[src/rtl/elevator_pkg.sv]
// Shared elevator constants and the per-button channel state encoding.
package elevator_pkg;

  localparam int NUM_FLOORS              = 10;
  localparam int FLOOR_WIDTH             = $clog2(NUM_FLOORS);
  localparam int DEBOUNCE_CYCLES_DEFAULT = 16;
  localparam int STUCK_CYCLES_DEFAULT    = 4096;

  typedef enum logic [2:0] {
    ST_IDLE         = 3'd0,
    ST_PRESS_WAIT   = 3'd1,
    ST_PRESSED      = 3'd2,
    ST_RELEASE_WAIT = 3'd3,
    ST_STUCK        = 3'd4
  } btn_state_t;

endpackage

[src/rtl/button_debounce_cell.sv]
// One call-button channel: synchroniser, debounce/stuck FSM and registered outputs.
module button_debounce_cell
  import elevator_pkg::*;
#(
  parameter int DEBOUNCE_CYCLES = DEBOUNCE_CYCLES_DEFAULT,
  parameter int STUCK_CYCLES    = STUCK_CYCLES_DEFAULT
) (
  input  logic       clk,
  input  logic       reset,
  input  logic       button_raw,
  input  logic       enable,
  output logic       request_pulse,
  output logic       stable,
  output logic       stuck,
  output logic       stuck_next,
  output logic [2:0] state_dbg
);

  localparam int MAX_CYCLES = (DEBOUNCE_CYCLES > STUCK_CYCLES) ? DEBOUNCE_CYCLES : STUCK_CYCLES;
  localparam int CW = $clog2(MAX_CYCLES + 1);
  localparam logic [CW-1:0] DEB_LIMIT   = CW'(DEBOUNCE_CYCLES);
  localparam logic [CW-1:0] STUCK_LIMIT = CW'(STUCK_CYCLES);

  logic          sync_q1, sync_q2;
  btn_state_t    state_q, state_d;
  logic [CW-1:0] count_q, count_d, count_inc;
  logic          stable_d;

  assign count_inc = (count_q == '1) ? count_q : count_q + CW'(1);

  always_comb begin
    state_d = state_q;
    count_d = count_q;
    case (state_q)
      ST_IDLE: begin
        if (sync_q2) begin
          state_d = ST_PRESS_WAIT;
          count_d = CW'(1);
        end else begin
          count_d = '0;
        end
      end
      ST_PRESS_WAIT: begin
        if (!sync_q2) begin
          state_d = ST_IDLE;
          count_d = '0;
        end else if (count_inc >= DEB_LIMIT) begin
          state_d = ST_PRESSED;
          count_d = '0;
        end else begin
          count_d = count_inc;
        end
      end
      ST_PRESSED: begin
        if (!sync_q2) begin
          state_d = ST_RELEASE_WAIT;
          count_d = CW'(1);
        end else if (count_inc >= STUCK_LIMIT) begin
          state_d = ST_STUCK;
          count_d = '0;
        end else begin
          count_d = count_inc;
        end
      end
      ST_RELEASE_WAIT: begin
        if (sync_q2) begin
          state_d = ST_PRESSED;
          count_d = '0;
        end else if (count_inc >= DEB_LIMIT) begin
          state_d = ST_IDLE;
          count_d = '0;
        end else begin
          count_d = count_inc;
        end
      end
      ST_STUCK: begin
        // Only a fully debounced release leaves STUCK; any 1 restarts the count.
        if (sync_q2) begin
          count_d = '0;
        end else if (count_inc >= DEB_LIMIT) begin
          state_d = ST_IDLE;
          count_d = '0;
        end else begin
          count_d = count_inc;
        end
      end
      default: begin
        state_d = ST_IDLE;
        count_d = '0;
      end
    endcase
  end

  assign stable_d   = (state_q == ST_PRESSED) || (state_q == ST_RELEASE_WAIT) ||
                      (state_q == ST_STUCK);
  assign stuck_next = (state_q == ST_STUCK);
  assign state_dbg  = state_q;

  always_ff @(posedge clk) begin
    if (reset) begin
      sync_q1       <= 1'b0;
      sync_q2       <= 1'b0;
      state_q       <= ST_IDLE;
      count_q       <= '0;
      stable        <= 1'b0;
      request_pulse <= 1'b0;
      stuck         <= 1'b0;
    end else begin
      sync_q1       <= button_raw;
      sync_q2       <= sync_q1;
      state_q       <= state_d;
      count_q       <= count_d;
      stable        <= stable_d;
      // stable still low while state is PRESSED means this is the entry from PRESS_WAIT.
      request_pulse <= enable && (state_q == ST_PRESSED) && !stable;
      stuck         <= stuck_next;
    end
  end

endmodule

[src/rtl/call_button_conditioner.sv]
// Per-floor call-button conditioning: independent debounce channels plus a global stuck flag.
module call_button_conditioner #(
  parameter int NUM_FLOORS      = elevator_pkg::NUM_FLOORS,
  parameter int DEBOUNCE_CYCLES = elevator_pkg::DEBOUNCE_CYCLES_DEFAULT,
  parameter int STUCK_CYCLES    = elevator_pkg::STUCK_CYCLES_DEFAULT
) (
  input  logic                    clk,
  input  logic                    reset,
  input  logic [NUM_FLOORS-1:0]   buttons_raw,
  input  logic                    enable,
  output logic [NUM_FLOORS-1:0]   new_requests,
  output logic [NUM_FLOORS-1:0]   buttons_stable,
  output logic [NUM_FLOORS-1:0]   stuck_flags,
  output logic                    any_stuck,
  output logic [3*NUM_FLOORS-1:0] channel_states
);

  logic [NUM_FLOORS-1:0] stuck_next;

  for (genvar f = 0; f < NUM_FLOORS; f++) begin : g_chan
    button_debounce_cell #(
      .DEBOUNCE_CYCLES (DEBOUNCE_CYCLES),
      .STUCK_CYCLES    (STUCK_CYCLES)
    ) u_cell (
      .clk           (clk),
      .reset         (reset),
      .button_raw    (buttons_raw[f]),
      .enable        (enable),
      .request_pulse (new_requests[f]),
      .stable        (buttons_stable[f]),
      .stuck         (stuck_flags[f]),
      .stuck_next    (stuck_next[f]),
      .state_dbg     (channel_states[3*f +: 3])
    );
  end

  // Built from the next-state flags so it lands in the same cycle as stuck_flags.
  always_ff @(posedge clk) begin
    if (reset) begin
      any_stuck <= 1'b0;
    end else begin
      any_stuck <= |stuck_next;
    end
  end

endmodule
[config.mk]
export PLATFORM = ihp-sg13g2
export DESIGN_NAME = call_button_conditioner
export DESIGN_NICKNAME = d
export VERILOG_FILES = /design/src/rtl/elevator_pkg.sv /design/src/rtl/button_debounce_cell.sv /design/src/rtl/call_button_conditioner.sv
export SDC_FILE = /design/constraint.sdc
export NUM_CORES = 1
export LEC_CHECK = 0
export BUFFER_PORTS_ARGS = -buffer_cell sg13g2_buf_4
export CAP_MARGIN = 10
export CORE_MARGIN = 20
export CORE_UTILIZATION = 60
export DETAILED_ROUTE_END_ITERATION = 10
export PLACE_DENSITY = 0.89
export SYNTH_ARGS = -nofsm -noshare
export SYNTH_HDL_FRONTEND = slang
export SYNTH_SLANG_ARGS = --single-unit
[constraint.sdc]
create_clock -name clk -period 1.3 [get_ports clk]
set_input_delay 0.195 -clock clk [delete_from_list [all_inputs] [get_ports clk]]
set_output_delay 0.195 -clock clk [all_outputs]
set_load 0.02 [all_outputs]
==> impl_metrics.ini, run 1 <==
[floorplanning]
floorplan.initialDensity_pct = 61.4
die_area_sq_mm = 0.0473
die_h_um = 218
io_pins = 74
nWellTaps = 0
rows = 46
die_w_um = 218
fp.coreArea_sq_mm = 0.0308

[clocking]
cts-resized-gates = 0
clk_latency_ns = 0.30
htreeDepth = 2
cts_root_buffer = buf_8
cts_tree = built
numCtsBuffers = 31
clockBufferDepth = 3
clock_sinks = 201
clkTransAtPathRegs_ns = 0.03

[setup_path]
path_max_fanout = 6
slowest_stage = nand3_1
critPathMaxStageDelay_ns = 0.25
path_class = flip-flop to flip-flop
crit_path_frequent_cell = o21ai_1
startpoint_type = flip-flop
cp-end-kind = flip-flop
cp_cell_sequence = nor4_1 > nand3_1 > o21ai_1 > o21ai_1 > nor2b_1
crit_arrival_ns = 1.40
crit_required_ns = 1.48

[logic_synthesis]
synth_compound_area_share_pct = 6.89
synthDistinctLibCells = 35
synth_top_cell_area_share_pct = 52.0
synth_area_leaders = dfrbpq_1 (52%), nor2_1 (6.0%), xor2_1 (4.8%)
synthCells = 1149
avgSynthCellArea_sq_um = 16.5
synth-xor-area-share_pct = 8.82
synth_comb_area_leader = simple AND/OR/NAND/NOR gates
synth_area_leader_cell = dfrbpq_1
synthMuxAreaShare_pct = 0.575
ys_ff_latch = 201
yosysWarningCount = 1
syn_area_sq_mm = 0.0189
yosysSeqAreaShare_pct = 52.0
yosys.area_share.simple_pct = 25.3

[timing]
timing.final.crit_share_pct = 93.9
hold_violations = 0
fin_crit_ns = 1.22
worst_slew_pin_slew_ns = 0.270
drv_fanout = 0
setup_viol = 0
whs_ns = 0.0462
fmax_mhz = 819
finClkSkew_ns = 0.00863
finalMaxSlewViolations = 0
slew_headroom_pct = 89.2

[cells_and_area]
utilization_pct = 73.4
final_area_sq_mm = 0.0226
final_cells = 1428
synthToLayoutAreaGrowth_pct = 19.5
nNetsFinal = 1439
final_cell_mix = dfrbpq_1 (201), tiehi (201), nor2_1 (157)
layout-drive-gt1-share_pct = 10.2
n_antenna_cell = 0

[placed_design]
dp_hpwl_um = 22800
io_buffers = 73
dpl_cell_area_sq_mm = 0.0210
gp_congestion = 0.503
placed_cells = 1376

[outcome]
status = finished clean

[power_and_ir_drop]
totalPowerFinal_uw = 15500
leakage_uw = 0.652
powerDensity_mw_per_mm2 = 685
vdd_drop_max_mv = 11.4

[routing]
avgViaCountPerCell = 5.72
finalWirelength_um = 30900
drtIter0Drc = 489
drc = 0
dr_total_vias = 8175
wl_per_cell_um = 21.6
first_pass_iters = 5
ant_nets = 0

[grt]
overflow = 0
grt_pass1_wl_um = 50900
grt.total_usage_pct = 8.65
grt_antenna_before_repair = 0
grt_pass1_vias = 8181
grt_start_max_net_pins = 9

[flow_run]
cap_violations = 0

[worst_hold_path]
hp-class = input pin to flip-flop
## sequential cells by signal, summed over array words and instances, names as in the netlist
signal / count
g_chan.u_cell.stable: 10
g_chan.u_cell.sync_q2: 10
any_stuck: 1
g_chan.u_cell.state_dbg: 30
g_chan.u_cell.stuck: 10
g_chan.u_cell.request_pulse: 10
g_chan.u_cell.sync_q1: 10
g_chan.u_cell.count_q: 120
## Yosys cell counts
cell	instances
a21oi_2	6
o21ai_1	48
buf_8	4
nor2b_1	46
nor4_1	31
a221oi_1	8
buf_2	16
buf_4	6
xnor2_1	52
nor2_2	3
nand3_1	59
or3_1	3
nor3_1	23
a21oi_1	60
nor2_1	157
buf_1	90
nor3_2	5
nand2b_1	28
dfrbpq_1	201
a22oi_1	4
xor2_1	63
and2_1	13
nand4_1	30
and4_1	10
nand2_2	4
or4_1	1
nand3b_1	19
or2_1	10
nor4_2	2
inv_1	41
nand2_1	86
a21o_1	6
tiehi	1
and3_1	7
mux2_1	6
## layer usage
metal / GRT usage (%) / up-vias / wire length, um
Metal5: 0 / - / 62
Metal4: 0.213 / 11 / 1060
Metal3: 12.3 / 221 / 12300
Metal2: 23.4 / 3635 / 17500
Metal1: - / 4308 / -
## stage by stage
step	setup TNS, ns	worst slack [ns]
global route	-0.0545	-0.0299
floorplan	0	0.139
CTS	0	0.0135
global placement	0	0.141
detailed placement	0	0.0385
finish	0	0.0793
## cell families after synthesis
kind of cell,Yosys count
AND/OR/NAND/NOR,537
flip-flops,201
buffers and inverters,157
AO/OA/AOI/OAI,132
XOR/XNOR,115
multiplexers,6
other,1
## final cells by class
cell class | count | area [sq um]
inverter | 41 | 223
clock buffer | 34 | 1430
clock inverter | 1 | 5.44
tie | 201 | 1460
timing repair buffer | 160 | 1770
fill | 1339 | 8190
sequential | 201 | 9850
multi-input combinational | 790 | 7860
## worst max-delay path: cells and delay by family (launching register included)
kind	cells	cell delay, ns
flops	1	0.22
simple gates	3	0.54
compound gates	2	0.36
## report_power, final
part	total (uW)	internal, uW	switching [uW]
Combinational	1310	544	766
Sequential	8880	8700	173
Clock	5310	3500	1800
Total	15500	12800	2740
## worst paths after layout
| path | slack, ns | depth (start not counted) | to | start |
|---|---|---|---|---|
| setup / recovery | 0.08 | 5 | g_chan[7].u_cell.state_dbg[2]$_SDFFE_PP0P_ | g_chan[7].u_cell.count_q[8]$_SDFF_PP0_ |
| hold / removal | 0.05 | 2 | g_chan[7].u_cell.sync_q1$_SDFF_PP0_ | buttons_raw[7] |
| setup reg to reg | 0.08 | 5 | g_chan[7].u_cell.state_dbg[2]$_SDFFE_PP0P_ | g_chan[7].u_cell.count_q[8]$_SDFF_PP0_ |
| hold reg to reg | 0.25 | 1 | g_chan[1].u_cell.request_pulse$_SDFF_PP0_ | g_chan[1].u_cell.stable$_SDFF_PP0_ |
## what timing repair did
item | 4_1_cts | 5_1_grt
setup buffers | 0 | 17
pin swaps | 1 | 8
endpoints found under the setup margin | 3 | 35
hold buffers | 0 | 0
Power figures use the tool's default switching activity.
==> run 2: changes to the inputs <==
--- a/config.mk
+++ b/config.mk
@@ -7,6 +7,7 @@
 export LEC_CHECK = 0
 export BUFFER_PORTS_ARGS = -buffer_cell sg13g2_buf_4
 export CAP_MARGIN = 10
+export CORE_ASPECT_RATIO = 1.1
 export CORE_MARGIN = 20
 export CORE_UTILIZATION = 60
 export DETAILED_ROUTE_END_ITERATION = 10
==> constraint.sdc (replaced) <==
create_clock -name clk -period 1.3 [get_ports clk]
set_input_delay 0.13 -clock clk [delete_from_list [all_inputs] [get_ports clk]]
set_output_delay 0.13 -clock clk [all_outputs]
set_load 0.02 [all_outputs]
==> run 2 against run 1 <==
Compared with the run above:
- sequential power hardly changed
- flip-flop and latch count is the same
- clock skew fell by 0.0028 ns
- clock-buffer cell count unchanged
- final cell count fell by 0.14%
- clock power is 0.9% lower
- via count fell by 3.3%
- register-to-register slack lost 0.02 ns
==> impl_metrics.ini, run 2 (synthesis gave the netlist of run 1 again) <==
[outcome]
status = finished clean

[grt]
grt_start_max_net_pins = 9
grt_pass1_vias = 7824
grt_antenna_before_repair = 0
grt_pass1_wl_um = 49200
overflow = 0
grt.total_usage_pct = 8.55

[flow_run]
cap_violations = 0

[floorplanning]
nWellTaps = 0
die_area_sq_mm = 0.0474
fp.coreArea_sq_mm = 0.0307
rows = 48
io_pins = 74
die_h_um = 226
die_w_um = 209
floorplan.initialDensity_pct = 61.7

[timing]
whs_ns = 0.201
slew_headroom_pct = 89.9
timing.final.crit_share_pct = 95.3
setup_viol = 0
worst_slew_pin_slew_ns = 0.253
finalMaxSlewViolations = 0
drv_fanout = 0
finClkSkew_ns = 0.00582
fmax_mhz = 808
setup_ws_ns = 0.0617
hold_violations = 0
fin_crit_ns = 1.24

[power_and_ir_drop]
leakage_uw = 0.638
vdd_drop_max_mv = 11.3
powerDensity_mw_per_mm2 = 682

[cells_and_area]
n_antenna_cell = 0
largest_reg_flops = 120
final_cell_mix = tiehi (201), dfrbpq_1 (200), nor2_1 (156)
nNetsFinal = 1437
final_area_sq_mm = 0.0226
final_cells = 1426
utilization_pct = 73.9
regMostFlops = g_chan.u_cell.count_q
synthToLayoutAreaGrowth_pct = 19.7
layout.cells.most_common = tiehi
layout-drive-gt1-share_pct = 9.82

[placed_design]
io_buffers = 73
dp_hpwl_um = 23000
pre_cts_slack_ns = -0.0180
dpl_cell_area_sq_mm = 0.0210
gp_congestion = 0.530
placed_cells = 1373

[setup_path]
cp_cell_sequence = nand4_1 > buf_2 > buf_1 > nand3_1 > buf_1 > a21oi_1 > o21ai_1 > nor2_1
crit_path_frequent_cell = buf_1
critPathMaxStageDelay_ns = 0.21
cp-end-kind = flip-flop
path_class = flip-flop to flip-flop
crit_required_ns = 1.47
startpoint_type = flip-flop
crit_arrival_ns = 1.41
slowest_stage = dfrbpq_2
path_max_fanout = 6

[routing]
ant_nets = 0
dr_total_vias = 7905
wl_per_cell_um = 21.4
wl_metal4_um = 788
metal3WireLength_um = 11900
drtIter0Drc = 380
drt-metal2-wl_um = 17800
finalWirelength_um = 30500
avgViaCountPerCell = 5.54
first_pass_iters = 4
drc = 0

[clocking]
cts_root_buffer = buf_8
numCtsBuffers = 31
clockBufferDepth = 3
htreeDepth = 2
clk_latency_ns = 0.30
cts_tree = built
clkTransAtPathRegs_ns = 0.03
clock_sinks = 201

[worst_hold_path]
hp-class = input pin to flip-flop
## run 2: per-stage QoR
step	setup TNS, ns	total power (uW)
after floorplan	0	9810
after global placement	0	10200
after detailed placement	-0.0340	10200
after CTS	0	15500
final	0	15500
after global routing	-0.0453	15900
## run 2: final timing paths
kind | from | endpoint | slack, ns | cells after the start
setup / recovery | g_chan[2].u_cell.count_q[0]$_SDFF_PP0_ | g_chan[2].u_cell.count_q[1]$_SDFF_PP0_ | 0.06 | 8
hold / removal | enable | g_chan[4].u_cell.request_pulse$_SDFF_PP0_ | 0.20 | 4
setup reg to reg | g_chan[2].u_cell.count_q[0]$_SDFF_PP0_ | g_chan[2].u_cell.count_q[1]$_SDFF_PP0_ | 0.06 | 8
hold reg to reg | g_chan[5].u_cell.stable$_SDFF_PP0_ | g_chan[5].u_cell.request_pulse$_SDFF_PP0_ | 0.25 | 1
## run 2: what timing repair did
item                       4_1_cts  5_1_grt
setup endpoints to repair        3       23
setup buffers                    1        6
pin swaps                        1        6
hold endpoints to repair        12        0
resized for setup                0        3
hold buffers                    11        0
## run 2: layer usage
metal	part of all wire, %	up-vias	GRT usage [%]
Metal1	-	4295	-
Metal2	58	3437	23.8
Metal3	39	173	11.9
Metal4	2.6	0	0.0471
Metal5	0	-	0
## run 2: area by class of cell
| type | instances | area (sq um) |
|---|---|---|
| clock buffer | 34 | 1430 |
| fill | 1345 | 8010 |
| timing repair buffer | 158 | 1810 |
| inverter | 41 | 223 |
| clock inverter | 1 | 5.44 |
| multi-input combinational | 790 | 7870 |
| sequential | 201 | 9850 |
| tie | 201 | 1460 |
## run 2: power by group
group / internal, uW / switching (uW)
registers: 8700 / 143
logic: 563 / 782
clock network: 3500 / 1760
## run 2: critical path: cells and delay by family, from the launching register on
family / cells / cell delay (ns)
and+or+nand+nor: 3 / 0.33
AOI/OAI and AO/OA: 2 / 0.24
buffers and inverters: 3 / 0.34
DFF: 1 / 0.21
==> run 3: changes to the inputs <==
--- a/config.mk
+++ b/config.mk
@@ -7,11 +7,13 @@
 export LEC_CHECK = 0
 export BUFFER_PORTS_ARGS = -buffer_cell sg13g2_buf_4
 export CAP_MARGIN = 10
+export CELL_PAD_IN_SITES_DETAIL_PLACEMENT = 1
+export CELL_PAD_IN_SITES_GLOBAL_PLACEMENT = 1
 export CORE_ASPECT_RATIO = 1.1
 export CORE_MARGIN = 20
-export CORE_UTILIZATION = 60
+export CORE_UTILIZATION = 48
 export DETAILED_ROUTE_END_ITERATION = 10
-export PLACE_DENSITY = 0.89
+export PLACE_DENSITY = 0.88
 export SYNTH_ARGS = -nofsm -noshare
 export SYNTH_HDL_FRONTEND = slang
 export SYNTH_SLANG_ARGS = --single-unit
==> run 3 against run 2 <==
Compared with the run above:
- wire length up 13%
- sequential power up 0.6%
- worst setup slack better by 0.029 ns
- critical path depth down 3
- critical endpoint is now g_chan[3].u_cell.state_dbg[2]$_SDFFE_PP0P_
==> impl_metrics.ini, run 3 (synthesis gave the netlist of run 1 again) <==
[setup_path]
startpoint_type = flip-flop
cp_cell_sequence = and4_1 > and4_2 > a21oi_2 > nand2b_1 > a221oi_1
path_max_fanout = 7
critPathMaxStageDelay_ns = 0.25
crit_arrival_ns = 1.37
slowest_stage = dfrbpq_1
path_class = flip-flop to flip-flop
cp-end-kind = flip-flop
crit_required_ns = 1.46

[routing]
finalWirelength_um = 34400
dr_total_vias = 8091
wl_per_cell_um = 23.9
ant_nets = 0
drc = 0
drtIter0Drc = 437
avgViaCountPerCell = 5.61
first_pass_iters = 4

[floorplanning]
fp.coreArea_sq_mm = 0.0386
io_pins = 74
nWellTaps = 0
floorplan.initialDensity_pct = 49.0
die_h_um = 248
die_area_sq_mm = 0.0569
die_w_um = 229
rows = 54

[cells_and_area]
n_antenna_cell = 0
layout-drive-gt1-share_pct = 10.0
layout.cells.most_common = tiehi
final_cell_mix = tiehi (201), dfrbpq_1 (200), nor2_1 (156)
nNetsFinal = 1454
synthToLayoutAreaGrowth_pct = 20.5
largest_reg_flops = 120
fillers = 2516
final_cells = 1443
regMostFlops = g_chan.u_cell.count_q

[power_and_ir_drop]
vdd_drop_max_mv = 10.1
powerDensity_mw_per_mm2 = 681
totalPowerFinal_uw = 15500
leakage_uw = 0.967

[placed_design]
io_buffers = 73
placed_cells = 1387
gp_congestion = 0.490
dp_hpwl_um = 25800

[worst_hold_path]
hp-class = input pin to flip-flop

[timing]
finClkSkew_ns = 0.00591
hold_violations = 0
drv_fanout = 0
setup_viol = 0
fin_crit_ns = 1.21
timing.final.crit_share_pct = 93.0
finalMaxSlewViolations = 0
fmax_mhz = 827
worst_slew_pin_slew_ns = 0.266
slew_headroom_pct = 89.4

[grt]
grt_pass1_wl_um = 54700
grt.total_usage_pct = 7.92
grt_start_max_net_pins = 9
grt_antenna_before_repair = 0
grt_pass1_vias = 8364
overflow = 0

[clocking]
clkTransAtPathRegs_ns = 0.03
clockBufferDepth = 3
htreeDepth = 2
numCtsBuffers = 31
cts_tree = built
cts_root_buffer = buf_8
clk_latency_ns = 0.30
clock_sinks = 201

[outcome]
status = finished clean

[flow_run]
cap_violations = 0
==> run 3: path summary, 6_finish.rpt <==
path,to,slack [ns],startpoint,depth (start not counted)
worst min register to register,g_chan[0].u_cell.sync_q2$_SDFF_PP0_,0.26,g_chan[0].u_cell.sync_q1$_SDFF_PP0_,1
worst min-delay path,g_chan[8].u_cell.request_pulse$_SDFF_PP0_,0.15,enable,4
worst max-delay path,g_chan[3].u_cell.state_dbg[2]$_SDFFE_PP0P_,0.09,g_chan[3].u_cell.count_q[0]$_SDFF_PP0_,5
worst max register to register,g_chan[3].u_cell.state_dbg[2]$_SDFFE_PP0P_,0.09,g_chan[3].u_cell.count_q[0]$_SDFF_PP0_,5
==> run 3: what timing repair did <==
| action | CTS | global route |
|---|---|---|
| setup endpoints to repair | 0 | 54 |
| setup buffers | 0 | 10 |
| hold endpoints to repair | 11 | 1 |
| resized for setup | 0 | 7 |
| hold buffers | 10 | 1 |
==> run 3: routing by layer <==
metal,wire [um],GRT usage [%],up-vias
Metal1,-,-,4351
Metal3,13000,10.8,111
Metal2,21000,22.0,3629
Metal5,0,0,-
Metal4,509,0.0686,0
==> run 3: metrics by stage <==
step / instance area (sq um) / hold WS [ns] / setup TNS [ns] / utilization, % / setup WS [ns]
floorplan: 20400 / 0.220 / 0 / - / 0.139
global placement: 21000 / 0.249 / 0 / 54.5 / 0.0980
detailed placement: 21000 / 0.252 / 0 / 54.5 / 0.0535
CTS: 22700 / 0.00842 / 0 / 58.7 / 0.0458
global route: 22800 / 0.150 / -0.0230 / 59.1 / -0.0157
finish: 22800 / 0.147 / 0 / 59.1 / 0.0904
==> run 3: power breakdown <==
group	internal, uW	total [uW]	switching [uW]
sequential	8700	8900	195
clock	3500	5320	1820
combinational	558	1320	757
total	12800	15500	2770
==> run 3: layout make-up <==
class / count / area [sq um] / area share, %
flip-flops and latches: 201 / 9850 / 43.2
multi-input cells: 790 / 7900 / 34.6
repair buffers: 175 / 1930 / 8.47
tie cells: 201 / 1460 / 6.40
clock buffers: 34 / 1430 / 6.29
inverters: 41 / 223 / 0.979
clock inverters: 1 / 5.44 / 0.0239
==> run 3: worst max-delay path: cells and delay by family (launching register included) <==
kind	cells	cell delay, ns
and+or+nand+nor	3	0.54
AOI/OAI and AO/OA	2	0.27
DFF	1	0.25
